Note: the PDK is modified. The flow below ran on IHP SG13G2 with a modified .lib file, in which the cells' delays, pin capacitances and power were randomly rescaled. The results are therefore not those of the original IHP SG13G2. The other PDK files (.lef, .gds, wire RC) are unchanged.

--- src/rtl/wb_stage_unit.sv ---
// Write-back stage: registers the MEM/WB pipeline values and drives the register-file write port.
// Each captured write issues exactly once; r15 writes are dropped and counted.
module wb_stage_unit #(
    parameter int WIDTH = 32,
    parameter int CNT_W = 32
) (
    input  logic             clk,
    input  logic             rst,
    input  logic             freeze,
    input  logic             flush,
    input  logic             mem_valid,
    input  logic             wb_en_in,
    input  logic             mem_r_en_in,
    input  logic [3:0]       dest_in,
    input  logic [WIDTH-1:0] alu_result_in,
    input  logic [WIDTH-1:0] mem_data_in,
    output logic             write_back_en,
    output logic [3:0]       dest_wb,
    output logic [WIDTH-1:0] result_wb,
    output logic             wb_busy,
    output logic [CNT_W-1:0] retired_count,
    output logic [7:0]       dropped_pc_writes
);

    logic             v_r;
    logic             we_r;
    logic             issued_r;
    logic [3:0]       dest_r;
    logic [WIDTH-1:0] data_r;
    logic [CNT_W-1:0] retired_r;
    logic [7:0]       dropped_r;

    logic             take_s;
    logic             pc_write_s;
    logic             pending_s;

    // Classify the incoming instruction for capture and statistics
    always_comb begin
        take_s     = mem_valid & ~flush;
        pc_write_s = take_s & wb_en_in & (dest_in == 4'hF);
    end

    // Pipeline register, issue tracking and statistics counters
    always_ff @(posedge clk or posedge rst) begin
        if (rst) begin
            v_r       <= 1'b0;
            we_r      <= 1'b0;
            issued_r  <= 1'b0;
            dest_r    <= 4'h0;
            data_r    <= '0;
            retired_r <= '0;
            dropped_r <= 8'h00;
        end else if (!freeze) begin
            v_r      <= take_s;
            we_r     <= take_s & wb_en_in & (dest_in != 4'hF);
            issued_r <= 1'b0;
            dest_r   <= dest_in;
            data_r   <= mem_r_en_in ? mem_data_in : alu_result_in;
            if (take_s) begin
                retired_r <= retired_r + CNT_W'(1);
            end else begin
                retired_r <= retired_r;
            end
            if (pc_write_s && (dropped_r != 8'hFF)) begin
                dropped_r <= dropped_r + 8'h01;
            end else begin
                dropped_r <= dropped_r;
            end
        end else begin
            // Frozen: the write already presented counts as issued, so it fires only once
            issued_r <= issued_r | we_r;
        end
    end

    // Register-file port derived from registered state only
    always_comb begin
        pending_s         = v_r & we_r & ~issued_r;
        write_back_en     = pending_s;
        wb_busy           = pending_s;
        dest_wb           = dest_r;
        result_wb         = data_r;
        retired_count     = retired_r;
        dropped_pc_writes = dropped_r;
    end

endmodule

--- config.mk ---
export PLATFORM = ihp-sg13g2
export DESIGN_NAME = wb_stage_unit
export DESIGN_NICKNAME = d
export VERILOG_FILES = /design/src/rtl/wb_stage_unit.sv
export SDC_FILE = /design/constraint.sdc
export NUM_CORES = 1
export LEC_CHECK = 0
export CAP_MARGIN = 10
export CELL_PAD_IN_SITES_DETAIL_PLACEMENT = 0
export CELL_PAD_IN_SITES_GLOBAL_PLACEMENT = 2
export CORE_ASPECT_RATIO = 0.75
export CORE_UTILIZATION = 42
export CTS_CLUSTER_DIAMETER = 120
export DETAILED_ROUTE_END_ITERATION = 8
export DONT_BUFFER_PORTS = 1
export LIB_FILES = /design/modified/sg13g2_stdcell_typ_1p20V_25C.lib
export PLACE_DENSITY_LB_ADDON = 0.1
export RECOVER_POWER = 25
export SLEW_MARGIN = 20
export SYNTH_ARGS = -nofsm -noshare
export SYNTH_HDL_FRONTEND = slang
export SYNTH_SLANG_ARGS = --single-unit
--- constraint.sdc ---
create_clock -name clk -period 3.9 [get_ports clk]
set_input_delay 0 -clock clk [delete_from_list [all_inputs] [get_ports clk]]
set_output_delay 0 -clock clk [all_outputs]
set_load 0.01 [all_outputs]
--- ihp-sg13g2_excerpts/config.mk ---
# From ihp-sg13g2/config.mk (excerpt)
# The design's config.mk overrides what is set with ?=.
export DONT_USE_CELLS += \
sg13g2_lgcp_1 \
sg13g2_sighold \
sg13g2_slgcp_1 \
sg13g2_dfrbp_2
export IO_PLACER_V ?= Metal2
export IO_PLACER_H ?= Metal3
export CORE_MARGIN ?= 17.5
export PLACE_DENSITY ?= 0.65
export MIN_ROUTING_LAYER    ?= Metal2
export MAX_ROUTING_LAYER    ?= Metal5
--- ihp-sg13g2_excerpts/tech.lef ---
# From ihp-sg13g2/lef/sg13g2_tech.lef (excerpt)
LAYER Metal2
  TYPE ROUTING ;
  DIRECTION VERTICAL ;
  PITCH 0.48 ;
  WIDTH 0.20 ;
END Metal2
LAYER Metal3
  TYPE ROUTING ;
  DIRECTION HORIZONTAL ;
  PITCH 0.42 ;
  WIDTH 0.20 ;
END Metal3
LAYER Metal4
  TYPE ROUTING ;
  DIRECTION VERTICAL ;
  PITCH 0.48 ;
  WIDTH 0.20 ;
END Metal4
LAYER Metal5
  TYPE ROUTING ;
  DIRECTION HORIZONTAL ;
  PITCH 0.42 ;
  WIDTH 0.20 ;
END Metal5
# From ihp-sg13g2/lef/sg13g2_stdcell.lef (excerpt)
SITE CoreSite
  CLASS CORE ;
  SIZE 0.48 BY 3.78 ;
END CoreSite
--- ihp-sg13g2_excerpts/setRC.tcl ---
# From ihp-sg13g2/setRC.tcl (excerpt)
# kohm/um and pF/um, for estimates until the routed wires are extracted.
set_layer_rc -layer Metal2 -resistance 2.53519E-03 -capacitance 1.69121E-04
set_layer_rc -layer Metal3 -resistance 1.54329E-03 -capacitance 1.82832E-04
set_layer_rc -layer Metal4 -resistance 6.31424E-04 -capacitance 1.66454E-04
set_layer_rc -layer Metal5 -resistance 6.84051E-04 -capacitance 8.57431E-05
set_wire_rc -signal -resistance 2.07259E-03 -capacitance 1.73072E-04
set_wire_rc -clock -resistance 2.48603E-03 -capacitance 1.44812E-04
--- ihp-sg13g2_excerpts/modified/cells.lib ---
/* modified .lib (not the original values) */
/* An excerpt, not the whole library; the values are the modified ones that the flow read. It holds,
   for a selection of cell families, the type with the most total area after synthesis of the first
   run. It also covers part of the worst setup path after layout of the first run. Delay tables are
   given for some arcs of that path, cut to the rows and columns near its slews and loads. Further
   tables are examples, with their first few index points only. Other cells, attributes and tables
   are omitted. */
/* /design/modified/sg13g2_stdcell_typ_1p20V_25C.lib (modified) */
library (sg13g2_stdcell_typ_1p20V_25C) {
  delay_model : table_lookup;
  capacitive_load_unit (1,pf);
  leakage_power_unit : "1pW";
  time_unit : "1ns";
  voltage_unit : "1V";
  nom_voltage : 1.2;
  power_lut_template (POWER_7x7ds1) {
    variable_1 : input_transition_time;
    variable_2 : total_output_net_capacitance;
  }
  lu_table_template (TIMING_DELAY_7x7ds1) {
    variable_1 : input_net_transition;
    variable_2 : total_output_net_capacitance;
  }
  power_lut_template (passive_POWER_7x1ds1) {
    variable_1 : input_transition_time;
  }
  cell (sg13g2_a21oi_1) {
    area : 9.072;
    cell_leakage_power : 163.702;
    pin (Y) {
      direction : "output";
      function : "!((A1*A2)+B1)";
      timing () {
        related_pin : "A1";
        timing_sense : negative_unate;
        timing_type : combinational;
        cell_rise (TIMING_DELAY_7x7ds1) {
          index_1 ("0.0186, 0.0966");
          index_2 ("0.001, 0.0234");
          values ( \
            "0.0440956, 0.167981", \
            "0.0682889, 0.198492" \
          );
        }
      }
    }
    pin (A1) {
      direction : "input";
      capacitance : 0.00352629;
    }
    pin (A2) {
      direction : "input";
      capacitance : 0.0035679;
    }
    pin (B1) {
      direction : "input";
      capacitance : 0.0033676;
    }
  }
  cell (sg13g2_and4_1) {
    area : 14.5152;
    cell_leakage_power : 279.513;
    pin (X) {
      direction : "output";
      function : "(A*B*C*D)";
      timing () {
        related_pin : "A";
        timing_sense : positive_unate;
        timing_type : combinational;
        cell_rise (TIMING_DELAY_7x7ds1) {
          index_1 ("0.0186, 0.0966, 0.174");
          index_2 ("0.001, 0.0234, 0.039");
          values ( \
            "0.170675, 0.294975, 0.363327", \
            "0.21579, 0.34112, 0.40935", \
            "0.252637, 0.379342, 0.448027" \
          );
        }
      }
    }
    pin (A) {
      direction : "input";
      capacitance : 0.00220389;
    }
    pin (B) {
      direction : "input";
      capacitance : 0.00232108;
    }
    pin (C) {
      direction : "input";
      capacitance : 0.00231681;
    }
    pin (D) {
      direction : "input";
      capacitance : 0.00232421;
    }
  }
  cell (sg13g2_buf_1) {
    area : 7.2576;
    cell_leakage_power : 305.578;
    pin (X) {
      direction : "output";
      function : "A";
    }
    pin (A) {
      direction : "input";
      capacitance : 0.00301031;
    }
  }
  cell (sg13g2_dfrbpq_1) {
    area : 48.9888;
    cell_leakage_power : 1347.76;
    pin (Q) {
      direction : "output";
      function : "IQ";
      timing () {
        related_pin : "CLK";
        timing_sense : non_unate;
        timing_type : rising_edge;
        cell_rise (TIMING_DELAY_7x7ds1) {
          index_1 ("0.0186, 0.0966, 0.174");
          index_2 ("0.001, 0.0234, 0.039");
          values ( \
            "0.254789, 0.361136, 0.431741", \
            "0.316029, 0.423314, 0.494108", \
            "0.35787, 0.464957, 0.535734" \
          );
        }
      }
    }
    pin (CLK) {
      direction : "input";
      capacitance : 0.00268659;
      internal_power () {
        rise_power (passive_POWER_7x1ds1) {
          index_1 ("0.0186, 0.0966");
          values ( \
            "0.0229773, 0.0221738" \
          );
        }
      }
    }
    pin (D) {
      direction : "input";
      capacitance : 0.00137703;
    }
    pin (RESET_B) {
      direction : "input";
      capacitance : 0.00493406;
    }
    ff (IQ,IQN) {
      clear : "RESET_B'";
      clocked_on : "CLK";
      next_state : "D";
    }
  }
  cell (sg13g2_dlygate4sd3_1) {
    area : 16.3296;
    pin (X) {
      direction : "output";
      function : "A";
      timing () {
        related_pin : "A";
        timing_sense : positive_unate;
        timing_type : combinational;
        cell_rise (TIMING_DELAY_7x7ds1) {
          index_1 ("0.0186, 0.0966");
          index_2 ("0.001, 0.0234, 0.039");
          values ( \
            "0.483071, 0.592137, 0.654917", \
            "0.539937, 0.649055, 0.711722" \
          );
        }
        cell_fall (TIMING_DELAY_7x7ds1) {
          index_1 ("0.0186, 0.0966");
          index_2 ("0.001, 0.0234");
          values ( \
            "0.502502, 0.611873", \
            "0.562905, 0.672242" \
          );
        }
      }
    }
    pin (A) {
      direction : "input";
      capacitance : 0.00199733;
    }
  }
  cell (sg13g2_inv_1) {
    area : 5.4432;
    cell_leakage_power : 85.6844;
    pin (Y) {
      direction : "output";
      function : "!(A)";
      timing () {
        related_pin : "A";
        timing_sense : negative_unate;
        timing_type : combinational;
        cell_rise (TIMING_DELAY_7x7ds1) {
          index_1 ("0.0186, 0.0966");
          index_2 ("0.001, 0.0234");
          values ( \
            "0.0230325, 0.0950845", \
            "0.0446134, 0.142664" \
          );
        }
      }
    }
    pin (A) {
      direction : "input";
      capacitance : 0.00266673;
    }
  }
  cell (sg13g2_mux2_1) {
    area : 18.144;
    cell_leakage_power : 628.164;
    pin (X) {
      direction : "output";
      function : "(!S*A0)+(S*A1)";
      timing () {
        related_pin : "A0";
        timing_sense : positive_unate;
        timing_type : combinational;
        cell_rise (TIMING_DELAY_7x7ds1) {
          index_1 ("0.0186, 0.0966");
          index_2 ("0.001, 0.0234");
          values ( \
            "0.0754296, 0.142855", \
            "0.109336, 0.177079" \
          );
        }
      }
    }
    pin (A0) {
      direction : "input";
      capacitance : 0.00283616;
    }
    pin (A1) {
      direction : "input";
      capacitance : 0.0029423;
    }
    pin (S) {
      direction : "input";
      capacitance : 0.00515132;
    }
  }
  cell (sg13g2_nand2_1) {
    area : 7.2576;
    cell_leakage_power : 186.052;
    pin (Y) {
      direction : "output";
      function : "!(A*B)";
      internal_power () {
        related_pin : "B";
        rise_power (POWER_7x7ds1) {
          index_1 ("0.0186, 0.0966, 0.174");
          index_2 ("0.001, 0.0234, 0.039");
          values ( \
            "0.00356776, 0.00383761, 0.00379247", \
            "0.00328874, 0.00358863, 0.00359813", \
            "0.00350152, 0.00347584, 0.00354371" \
          );
        }
      }
    }
    pin (A) {
      direction : "input";
      capacitance : 0.00277049;
    }
    pin (B) {
      direction : "input";
      capacitance : 0.002859;
    }
  }
  cell (sg13g2_nand4_1) {
    area : 10.8864;
    pin (Y) {
      direction : "output";
      function : "!(A*B*C*D)";
      timing () {
        related_pin : "D";
        timing_sense : negative_unate;
        timing_type : combinational;
        cell_fall (TIMING_DELAY_7x7ds1) {
          index_1 ("0.0186, 0.0966, 0.174, 0.3294, 0.6408");
          index_2 ("0.001, 0.0234, 0.039, 0.0648");
          values ( \
            "0.121946, 0.383508, 0.563655, 0.86072", \
            "0.159927, 0.426278, 0.606956, 0.905222", \
            "0.185955, 0.460751, 0.642219, 0.94044", \
            "0.22416, 0.520402, 0.706433, 1.00685", \
            "0.275822, 0.620894, 0.819673, 1.13297" \
          );
        }
      }
    }
    pin (A) {
      direction : "input";
      capacitance : 0.00275619;
    }
    pin (B) {
      direction : "input";
      capacitance : 0.00288993;
    }
    pin (C) {
      direction : "input";
      capacitance : 0.00290791;
    }
    pin (D) {
      direction : "input";
      capacitance : 0.00287937;
    }
  }
  cell (sg13g2_nor2b_1) {
    area : 9.072;
    cell_leakage_power : 230.557;
    pin (Y) {
      direction : "output";
      function : "!(A+!B_N)";
      timing () {
        related_pin : "A";
        timing_sense : negative_unate;
        timing_type : combinational;
        cell_rise (TIMING_DELAY_7x7ds1) {
          index_1 ("0.0186, 0.0966");
          index_2 ("0.001, 0.0234");
          values ( \
            "0.035322, 0.168088", \
            "0.0582541, 0.20336" \
          );
        }
      }
    }
    pin (A) {
      direction : "input";
      capacitance : 0.00368358;
    }
    pin (B_N) {
      direction : "input";
      capacitance : 0.00285507;
    }
  }
  cell (sg13g2_nor3_1) {
    area : 9.072;
    pin (Y) {
      direction : "output";
      function : "!(A+B+C)";
      timing () {
        related_pin : "A";
        timing_sense : negative_unate;
        timing_type : combinational;
        cell_rise (TIMING_DELAY_7x7ds1) {
          index_1 ("0.6408, 1.263");
          index_2 ("0.0234, 0.039, 0.0648");
          values ( \
            "0.429912, 0.579687, 0.813857", \
            "0.530382, 0.701577, 0.958264" \
          );
        }
      }
    }
    pin (A) {
      direction : "input";
      capacitance : 0.00379383;
    }
    pin (B) {
      direction : "input";
      capacitance : 0.00380805;
    }
    pin (C) {
      direction : "input";
      capacitance : 0.00365244;
    }
  }
  cell (sg13g2_o21ai_1) {
    area : 9.072;
    cell_leakage_power : 264.678;
    pin (Y) {
      direction : "output";
      function : "!((A1+A2)*B1)";
      timing () {
        related_pin : "A1";
        timing_sense : negative_unate;
        timing_type : combinational;
        cell_rise (TIMING_DELAY_7x7ds1) {
          index_1 ("0.0186, 0.0966");
          index_2 ("0.001, 0.0234");
          values ( \
            "0.0835519, 0.279534", \
            "0.119185, 0.32004" \
          );
        }
      }
    }
    pin (A1) {
      direction : "input";
      capacitance : 0.00421444;
    }
    pin (A2) {
      direction : "input";
      capacitance : 0.00417575;
    }
    pin (B1) {
      direction : "input";
      capacitance : 0.00401204;
    }
  }
  cell (sg13g2_or2_1) {
    area : 9.072;
    cell_leakage_power : 187.279;
    pin (X) {
      direction : "output";
      function : "(A+B)";
      timing () {
        related_pin : "A";
        timing_sense : positive_unate;
        timing_type : combinational;
        cell_rise (TIMING_DELAY_7x7ds1) {
          index_1 ("0.0186, 0.0966, 0.174");
          index_2 ("0.001, 0.0234, 0.039");
          values ( \
            "0.0687674, 0.149256, 0.202244", \
            "0.114107, 0.195234, 0.248287", \
            "0.143346, 0.225534, 0.278537" \
          );
        }
      }
    }
    pin (A) {
      direction : "input";
      capacitance : 0.00254281;
    }
    pin (B) {
      direction : "input";
      capacitance : 0.00236603;
    }
  }
  cell (sg13g2_xnor2_1) {
    area : 14.5152;
    cell_leakage_power : 284.36;
    pin (Y) {
      direction : "output";
      function : "!(A^B)";
      timing () {
        related_pin : "B";
        timing_sense : non_unate;
        timing_type : combinational;
        cell_rise (TIMING_DELAY_7x7ds1) {
          index_1 ("0.174, 0.3294");
          index_2 ("0.001, 0.0234");
          values ( \
            "0.0857321, 0.230457", \
            "0.107831, 0.285658" \
          );
        }
      }
      internal_power () {
        related_pin : "B";
        rise_power (POWER_7x7ds1) {
          index_1 ("0.0186, 0.0966");
          index_2 ("0.001, 0.0234, 0.039");
          values ( \
            "0.00898877, 0.00895141, 0.00874748", \
            "0.00860774, 0.00878589, 0.0087426" \
          );
        }
      }
    }
    pin (A) {
      direction : "input";
      capacitance : 0.00607153;
    }
    pin (B) {
      direction : "input";
      capacitance : 0.00549537;
    }
  }
}
Results with the modified .lib:
=== After elaboration in Yosys (flattened, before gate mapping) ===
Cells that the tools add are included.

* Input bits: 75
* Output and inout port bits: 78
* Register bits after elaboration: 79

* Muxes and demuxes: 2
* Bitwise logic cells: 10
* Eq/ne operators: 3
* $add $sub $neg: 2
* Reduce and logical (&&, ||, !) cells: 3

{| class="wikitable"
|+ Operators by type and width
! operator !! count
|-
| $add A32 B1 Y32 const B || 1
|-
| $mux W32 || 1
|-
| $add A8 B1 Y8 const B || 1
|-
| $ne A8 B8 Y1 const B || 1
|-
| $and A1 B1 Y1 || 6
|-
| $eq A4 B4 Y1 const B || 1
|-
| $ne A4 B4 Y1 const B || 1
|-
| $reduce_and A2 Y1 || 2
|-
| $not A1 Y1 || 3
|-
| $logic_and A1 B1 Y1 || 1
|-
| $mux W1 || 1
|-
| $or A1 B1 Y1 || 1
|}

=== Logic depth before layout (Yosys ltp) ===
Gate-level depths: netlist of the first run.

* Word-level depth: 6
* Mapped depth: 7

=== Least setup slack after synthesis of the first run ===
Ideal clock, no wire load.

* Kind: register to register
* Start: reg retired_r[7], in the netlist retired_count[7]
* End: reg retired_r[28], in the netlist retired_count[28]
* Setup slack: 1943 ps
* Data required time: 3698 ps
* Path buffers: 0
* Cell stages (with the launch flop): 6
* Arrival time: 1755 ps
* Cells stage by stage: dfrbpq_1 > and4_1 > nand4_1 > nor4_2 > nand4_1 > xnor2_1

* Longest elaborated chain between the ends: 1

{| class="wikitable"
|+ RTL lines
! item !! line !! source
|-
| start, declared || 30 || <nowiki>logic [CNT_W-1:0] retired_r;</nowiki>
|-
| start signal, assigned || 60 || <nowiki>retired_r <= retired_r + CNT_W'(1);</nowiki>
|-
| start signal, assigned || 62 || <nowiki>retired_r <= retired_r;</nowiki>
|-
| $add A32 B1 Y32 || 60 ||
|}

No other way between the ends.
A chain may end at the register's enable or synchronous reset.

=== Worst setup path after layout of the first run ===
* Start: in flush
* End: reg retired_r[9], in the netlist retired_count[9]

* Longest elaborated chain between the ends: 3

{| class="wikitable"
|+ RTL lines
! item !! line !! source
|-
| start, declared || 10 || <nowiki>input logic flush,</nowiki>
|-
| $not A1 Y1 || 39 || <nowiki>take_s = mem_valid & ~flush;</nowiki>
|-
| $and A1 B1 Y1 || 39 ||
|-
| $reduce_and A2 Y1 (no line) || - ||
|}

No other way between the ends.

=== Cells and area after synthesis of the first run, for the excerpt's cell types ===
{| class="wikitable"
|+ Cells by type
! library cell !! count !! area of all instances (um^2)
|-
| dfrbpq_1 || 79 || 3870.1
|-
| xnor2_1 || 27 || 391.9
|-
| nand2_1 || 48 || 348.4
|-
| nor2b_1 || 35 || 317.5
|-
| o21ai_1 || 34 || 308.4
|-
| a21oi_1 || 33 || 299.4
|-
| nand4_1 || 13 || 141.5
|-
| buf_1 || 17 || 123.4
|-
| mux2_1 || 5 || 90.7
|-
| and4_1 || 5 || 72.6
|-
| nor3_1 || 3 || 27.2
|-
| inv_1 || 4 || 21.8
|-
| or2_1 || 1 || 9.1
|-
| other types (9) || 37 || 415.5
|-
| all cells || 341 || 6437.5
|}

=== Slew, load and delay along the final worst setup path of the first run ===
With extracted wires. A load is pins plus wire; the timer also models wire resistance, so a delay can differ from the table's value at that load.

* Kind: input to register
* Input arrival: 0.0000 ns

{| class="wikitable"
|+ Arcs
! library cell !! arc !! edges !! input wire delay (ns) !! input slew (ns) !! load capacitance (pF) !! cell delay (ns) !! output arrival (ns)
|-
| dlygate4sd3_1 || A to X || fall to fall || 0.0000 || 0.0001 || 0.0052 || 0.5086 || 0.5086
|-
| nor2b_1 || A to Y || fall to rise || 0.0001 || 0.0601 || 0.0030 || 0.0599 || 0.5686
|-
| dlygate4sd3_1 || A to X || rise to rise || 0.0000 || 0.0507 || 0.0127 || 0.5634 || 1.1320
|-
| nand4_1 || D to Y || rise to fall || 0.0001 || 0.0982 || 0.0453 || 0.6796 || 1.8117
|-
| nor3_1 || A to Y || fall to rise || 0.0011 || 0.7605 || 0.0306 || 0.5199 || 2.3327
|-
| nand4_1 || D to Y || rise to fall || 0.0005 || 0.4606 || 0.0087 || 0.3546 || 2.6878
|-
| xnor2_1 || B to Y || fall to rise || 0.0001 || 0.2384 || 0.0044 || 0.1189 || 2.8068
|}

* Arrival time: 2.8068 ns
* Data required time: 4.1757 ns
* Setup slack: 1.3689 ns

Results with the modified .lib:
==> results of run 1 <==
[metal layers]
layer | track usage [%] | wire, um
Metal2 | 17.2 | 6940
Metal3 | 12.3 | 6450
Metal5 | 0 | 0
Metal4 | 0 | 76
[stage by stage]
step	hold slack, ps	worst slack, ps	std cells	cell area [um^2]	utilization (%)
global route	194	1220	439	8420	57.9
CTS	193	491	426	8330	57.3
floorplan	153	1910	341	6440	-
detailed placement	157	1520	336	6400	44.0
global placement	156	1610	336	6400	44.0
finish	206	1370	439	8420	57.9
[cell type report]
class                      instances  area (um^2)  area share, %
inverter                           4         21.8          0.258
sequential                        79         3870           45.9
timing repair buffer              98         1360           16.2
clock buffer                      17          749           8.90
clock inverter                     1         5.44         0.0646
multi-input combinational        240         2410           28.6
[synthesized netlist by cell type]
library cell	instances	area [um^2]
buf_2	1	9.07
o21ai_1	34	308
nor3_1	3	27.2
and4_1	5	72.6
nand3_1	10	90.7
a21o_1	1	12.7
nor2b_1	35	318
nor4_2	1	21.8
inv_1	4	21.8
xnor2_1	27	392
and3_1	4	50.8
xor2_1	10	145
mux2_1	5	90.7
nor2_1	3	21.8
nand2b_1	2	18.1
dfrbpq_1	79	3870
and2_1	5	45.4
nand2_1	48	348
or2_1	1	9.07
nand4_1	13	142
buf_1	17	123
a21oi_1	33	299
[worst max-delay path, stage by stage]
cell and delay (ps):
dlygate4sd3_1 510, nor2b_1 60, dlygate4sd3_1 560, nand4_1 680
nor3_1 520, nand4_1 350, xnor2_1 120
[flip-flops by register name, summed over array words and instances (netlist names)]
name / cells
dest_wb: 4
dropped_pc_writes: 8
issued_r: 1
result_wb: 32
retired_count: 32
v_r: 1
we_r: 1
[cell families (layout without fill, tap and decap cells)]
kind of cell              after synthesis  count (layout)  synth area share, %
DFF                                    79              79                 60.1
xor gates and xnor gates               37              37                 8.34
buffers and inverters                  22             120                 2.40
AOI/OAI and AO/OA                      68              68                 9.64
and+or+nand+nor                       130             130                 18.1
muxes                                   5               5                 1.41
[power breakdown]
part / switching, uW / internal, uW / total (uW)
clock network: 288 / 696 / 984
registers: 57.2 / 2430 / 2480
logic: 48.5 / 105 / 153
total: 393 / 3230 / 3620
[worst max-delay path by stage]
stage | startpoint | to | slack, ps | cells after the start
after detailed placement | retired_count[0] | retired_count[9] | 1520 | 4
final | flush | retired_count[9] | 1370 | 7
after floorplan | rst | dest_wb[0] | 1910 | 1
after CTS | freeze | retired_count[9] | 490 | 6
after global placement | retired_count[7] | retired_count[31] | 1610 | 5
after global routing | flush | retired_count[9] | 1220 | 7
==> impl_metrics.ini, run 1 <==
[status]
status = finished, violations left
violations = fanout limit

[flow_run]
cap_violations = 0

[setup_path]
r2r-start = retired_count[6]
cp.arrival_ps = 2810
endpoint_kind = flip-flop
start_kind = input pin
crit_path_max_fanout = 7
rr_endpoint = retired_count[28]
r2r_slack_ps = 1500
criticalPathCategory = in -> reg
reg2regPathDepth = 5
crit_required_ps = 4180

[timing]
skew_ps = 7.15
hold_viol_final = 0
tightest_slew_ps = 761
max_freq_ghz = 0.395
period_share_pct = 64.9
fin_crit_ps = 2530
fanout_violations = 1
slew_headroom_pct = 69.7
setup_violations = 0
setup-tns-final_ps = 0
rsz0062_at_grt = false
slew_violations = 0

[routing]
ant_nets = 0
wl_um = 13500
num_vias = 2611
drc = 0
drt_iter0_markers = 131
drt-vias-per-instance = 5.95
wl_per_cell_um = 30.7
first_pass_iters = 4

[placement]
dp_hpwl_um = 9740
io_buffers = 0
place.gp.congestion = 0.555

[clock_network]
h-tree-depth = 4
ctsHoldBuffers = 72
insertion_delay_ps = 490
cts_tree = done
clk_pin_slew_ps = 50
cts_setup_buffers = 0
clock_sinks = 79
root_buffer = buf_8
cts_buffers = 17
ctsResizeCount = 0
clk_path_buf_depth = 2

[floorplanning]
nWellTaps = 0
die_y_um = 142
dieArea_um2 = 25300
ios = 153
initial_core_util_pct = 44.2
core-area_um2 = 14500
rows = 27
fp.dieW_um = 178

[power_and_ir_drop]
vdd_drop_max_uv = 3440
leakage_uw = 0.879
fin_total_pwr_uw = 3620
power_density_nw_per_um2 = 430

[finish]
nFillCells = 742
layout_common_cells = 79 x dfrbpq_1, 72 x dlygate4sd3_1, 48 x nand2_1
final_nets = 515
diodes = 0
drive_above_1_share_pct = 4.10
final_common_cell = dfrbpq_1
areaGrowthSynthToFinish_pct = 30.9

[logic_synthesis]
synthesis.instances = 341
yosys_warnings = 1
synth_cell_type_count = 22
netlist_area_um2 = 6440
yosys_register_bits = 79
syn_nets = 416
seq_area_frac_synth_pct = 60.1
syn_avg_cell_area_um2 = 18.9

[global_routing]
grt_max_degree = 73
grt.total_usage_pct = 7.24
grt_pass1_wl_um = 20100
antenna_found_initial = 0
grt_pass1_vias = 2816
overflow = 0

[min_path]
hold_end = result_wb[23]
hp-start = mem_r_en_in
hold_path_depth = 3
hold_path.class = in -> reg
Power figures use the tool's default switching activity.
==> run 2, diff against run 1 <==
CORE_UTILIZATION = 39   (was 42)
clock period = 2.4 ns   (was 3.9 ns; I/O delays follow)
Results with the modified .lib:
==> impl_metrics.ini, run 2 (synthesis gave the netlist of run 1 again) <==
[status]
status = finished, violations left
violations = fanout limit

[placement]
dp_hpwl_um = 9610
dp_cells = 347
place.gp.congestion = 0.512
pre_cts_ws_ps = 344
io_buffers = 0

[clock_network]
clk_pin_slew_ps = 50
cts_tree = done
clock_sinks = 79
cts_buffers = 17
clk_path_buf_depth = 2
h-tree-depth = 4
root_buffer = buf_8
insertion_delay_ps = 500

[timing]
max_freq_ghz = 0.462
fanout_violations = 1
fin_crit_ps = 2160
period_share_pct = 90.1
skew_ps = 11.6
rsz0062_at_grt = false
setup_slack_ps = 237
slew_violations = 0
hold_viol_final = 0
slew_headroom_pct = 82.6
setup_violations = 0
tightest_slew_ps = 436
setup-tns-final_ps = 0

[floorplanning]
rows = 29
core-area_um2 = 16200
dieArea_um2 = 26800
die_y_um = 146
initial_core_util_pct = 39.7
nWellTaps = 0
ios = 153
fp.dieW_um = 183

[setup_path]
slowest_stage = dlygate4sd3_1
slowest_delay_ps = 560
crit_path_max_fanout = 5
rr_endpoint = retired_count[28]
start_kind = input pin
cp_common_cell = dlygate4sd3_1
r2r_slack_ps = 320
critPathTopFamily = buffers and inverters
crit_buf_inv = 4
crit_chain = dlygate4sd3_1 -> nor2b_1 -> dlygate4sd2_1 -> and2_2 -> nand2_1 -> dlygate4sd3_1 -> o21ai_1 -> dlygate4sd3_1
worstSetupStartpoint = flush
criticalPathCategory = in -> reg
crit_required_ps = 2690
critical_path_depth = 8
r2r-start = retired_count[9]
endpoint_kind = flip-flop
cp.arrival_ps = 2450
reg2regPathDepth = 5

[routing]
num_vias = 2549
wl_per_cell_um = 30.8
drt-vias-per-instance = 6.01
wl_um = 13100
drt_iter0_markers = 106
first_pass_iters = 4
drc = 0
ant_nets = 0

[finish]
final_util_pct = 50.5
nFillCells = 917
drive_above_1_share_pct = 4.72
final_common_cell = dfrbpq_1
diodes = 0
layout_common_cells = 79 x dfrbpq_1, 55 x dlygate4sd3_1, 48 x nand2_1
areaGrowthSynthToFinish_pct = 27.1
final_nets = 500
finalNonFillerCells = 424

[power_and_ir_drop]
leakage_uw = 1.06
vdd_drop_max_uv = 12300
power_density_nw_per_um2 = 718
fin_total_pwr_uw = 5880

[global_routing]
grt_pass1_vias = 2800
antenna_found_initial = 0
grt.total_usage_pct = 6.72
grt_pass1_wl_um = 20000
grt_max_degree = 65
overflow = 0

[min_path]
hold_end = retired_count[2]
hp-start = mem_valid
hold_path.class = in -> reg
hold_path_depth = 4

[flow_run]
cap_violations = 0
run 2: how the worst max path moves through the flow:
stage                        endpoint  slack (ps)
finish                           we_r         240
global placement    retired_count[18]         370
global route        retired_count[11]         100
floorplan                  dest_wb[0]         410
CTS                              we_r           3
detailed placement  retired_count[28]         340
run 2: worst min-delay path, delay by kind of cell:
family	cells	cell delay, ps
xor+xnor	1	90
buf+inv	1	280
simple gates	2	160
run 2: cell type report:
cell class | instances | area (um^2) | area share (%)
clock buffer | 17 | 749 | 9.16
clock inverter | 1 | 5.44 | 0.0665
inverter | 4 | 21.8 | 0.266
multi-input combinational | 240 | 2410 | 29.5
sequential | 79 | 3870 | 47.3
timing repair buffer | 83 | 1120 | 13.7
run 2: stage by stage:
| step | hold slack [ps] | area (um^2) |
|---|---|---|
| 3_5_place_dp | 156 | 6480 |
| 4_1_cts | 93.2 | 8160 |
| 2_1_floorplan | 153 | 6440 |
| 6_report | 93.2 | 8180 |
| 5_1_grt | 124 | 8180 |
| 3_3_place_gp | 155 | 6480 |
run 2: power by group:
| part | internal [uW] | switching (uW) |
|---|---|---|
| Combinational | 175 | 92.9 |
| Sequential | 3940 | 72.3 |
| Clock | 1130 | 462 |
run 2: timing repair:
action / CTS / global route
endpoints found under the setup margin: 0 / 13
hold buffers: 57 / 0
gates resized for setup: 0 / 4
setup buffers: 0 / 0
hold endpoints to repair: 50 / 0
run 2: metal layers:
layer / share of wire, % / track usage (%) / wire (um) / up-vias
Metal5: 0 / 0 / 0 / -
Metal4: 0.28 / 0 / 37 / 0
Metal3: 49 / 11.8 / 6340 / 10
Metal2: 51 / 15.4 / 6690 / 1148
Metal1: - / - / - / 1391
==> run 3, diff against run 2 <==
ABC_AREA = 1   (was unset)
CAP_MARGIN = 20   (was 10)
CORE_UTILIZATION = 38   (was 39)
Results with the modified .lib:
==> impl_metrics.ini, run 3 <==
[status]
status = finished, violations left
violations = fanout limit

[routing]
first_pass_iters = 4
drt_iter0_markers = 117
metal4_length_um = 139
drt-vias-per-instance = 5.76
wl_per_cell_um = 29.1
num_vias = 2834
ant_nets = 0
drc = 0
wl_um = 14300
routed-wl-metal3_um = 6620
drt-metal2-wl_um = 7550

[min_path]
hold_path.class = in -> reg
hold_end = result_wb[9]
hold_path_depth = 2
hp-start = freeze

[floorplanning]
ios = 153
initial_core_util_pct = 39.4
dieArea_um2 = 27600
nWellTaps = 0
core-area_um2 = 16500
fp.dieW_um = 186
die_y_um = 148
rows = 29

[setup_path]
r2r_slack_ps = 20
crit_required_ps = 2700
endpoint_kind = flip-flop
critPathTopFamily = simple AND/OR/NAND/NOR gates
cp_common_cell = nand2_2
rr_endpoint = retired_count[16]
crit_path_max_fanout = 3
crit_buf_inv = 2
start_kind = flip-flop
cp.arrival_ps = 2680
criticalPathCategory = reg -> reg
crit_chain = nand2_2 -> nor3_2 -> nand3_1 -> buf_1 -> buf_1 -> nand2b_1 -> nor2_2 -> nand2_2 -> nor4_2 -> nand2_2 -> nor4_2 -> xnor2_1
slowest_delay_ps = 320
r2r-start = retired_count[2]
slowest_stage = dfrbpq_2
reg2regPathDepth = 12

[finish]
layout_common_cells = 77 x dfrbpq_1, 70 x inv_1, 57 x buf_1
stdcell_area_um2 = 8530
final_common_cell = dfrbpq_1
drive_above_1_share_pct = 7.93
diodes = 0
areaGrowthSynthToFinish_pct = 31.0
final_nets = 568

[placement]
dp_hpwl_um = 10400
place.gp.congestion = 0.551
io_buffers = 0
pre_cts_ws_ps = -154
dpl_cell_area_um2 = 6680

[logic_synthesis]
synth_top_area_share_pct = 59.4
yosys-top-cells-count = 79 x dfrbpq_1, 69 x inv_1, 48 x nand2_1, 41 x a21oi_1, 33 x a22oi_1
synth_most_common_cell = dfrbpq_1
seq_area_frac_synth_pct = 59.4
syn_avg_cell_area_um2 = 17.3
yosys_register_bits = 79
synth_cell_type_count = 20
yosys_warnings = 1
ys.flop_type = dfrbpq_1
synthesis.instances = 377
synth_top_area_cell = dfrbpq_1
netlist_area_um2 = 6510
synthTopCellsByArea = dfrbpq_1 59%, xnor2_1 6.5%, inv_1 5.8%
syn_nets = 452

[timing]
tightest_slew_ps = 350
slew_headroom_pct = 86.1
period_share_pct = 99.0
rsz0062_at_grt = true
setup-tns-final_ps = 0
max_freq_ghz = 0.421
slew_violations = 0
fanout_violations = 1
fin_crit_ps = 2380
setup_slack_ps = 24.9
setup_violations = 0
hold_ws_ps = 131
hold_viol_final = 0
skew_ps = 13.7

[global_routing]
grt.total_usage_pct = 7.02
grt_pass1_wl_um = 21100
overflow = 0
grt_pass1_vias = 3014
grt_max_degree = 49
antenna_found_initial = 0

[clock_network]
clk_pin_slew_ps = 50
clk_path_buf_depth = 2
h-tree-depth = 4
insertion_delay_ps = 500
clock_sinks = 79
cts_buffers = 17
root_buffer = buf_8
cts_tree = done

[power_and_ir_drop]
fin_total_pwr_uw = 5820
leakage_uw = 1.06
vdd_drop_max_uv = 18100
power_density_nw_per_um2 = 683

[flow_run]
cap_violations = 0
-- run 3: cell count changes in the layout (fill, tap and decap cells not counted), sizes merged, moves of 8 or more --
| cell | delta |
|---|---|
| o21ai | -34 |
| a22oi | +33 |
| nand4 | -10 |
| a21oi | +8 |
| inv | +65 |
| nor2b | -28 |
| buf | +34 |
| nor2 | +15 |
-- run 3: how the worst max path moves through the flow --
stage                     start                end  slack [ps]  cells after the start
2_1_floorplan  retired_count[1]  retired_count[16]         160                     10
3_3_place_gp   retired_count[1]  retired_count[31]         -20                      9
3_5_place_dp   retired_count[3]  retired_count[31]        -150                      9
4_1_cts        retired_count[3]  retired_count[31]           2                     10
5_1_grt        retired_count[2]  retired_count[31]        -180                     11
6_report       retired_count[2]  retired_count[16]          20                     12
-- run 3: final cells by class --
type | count | area (um^2)
Clock buffer | 17 | 749
Clock inverter | 1 | 5.44
Sequential cell | 79 | 3870
Fill cell | 910 | 7990
Multi-Input combinational cell | 213 | 2210
Timing Repair Buffer | 113 | 1320
Inverter | 69 | 376
-- run 3: through the flow --
step | util, % | std cells
2_1_floorplan | - | 377
3_3_place_gp | 40.4 | 400
3_5_place_dp | 40.4 | 400
4_1_cts | 51.0 | 486
5_1_grt | 51.6 | 492
6_report | 51.6 | 492
-- run 3: kinds of logic (layout without fill, tap and decap cells) --
family,count (synthesis),count (layout),synth area share [%]
AOI/OAI and AO/OA,74,74,11.2
xor gates and xnor gates,34,34,7.58
buffers and inverters,85,200,7.55
DFF,79,79,59.4
muxes,4,4,1.11
and+or+nand+nor,101,101,13.1
-- run 3: metal layers --
metal   share of wire, %  GRT usage [%]  vias up
Metal1                 -              -     1506
Metal3                46           11.8       32
Metal5                 0              0        -
Metal4              0.97              0        0
Metal2                53           16.8     1296
-- run 3: what timing repair did --
| action | CTS | global route |
|---|---|---|
| pin swaps | 4 | 7 |
| resized for setup | 1 | 13 |
| setup buffers | 15 | 5 |
| hold buffers | 53 | 0 |
| endpoints found under the setup margin | 6 | 12 |
| hold endpoints to repair | 56 | 0 |
-- run 3: power breakdown --
part / internal [uW] / switching [uW]
sequential: 3860 / 61.6
combinational: 178 / 123
clock: 1130 / 471
total: 5170 / 655
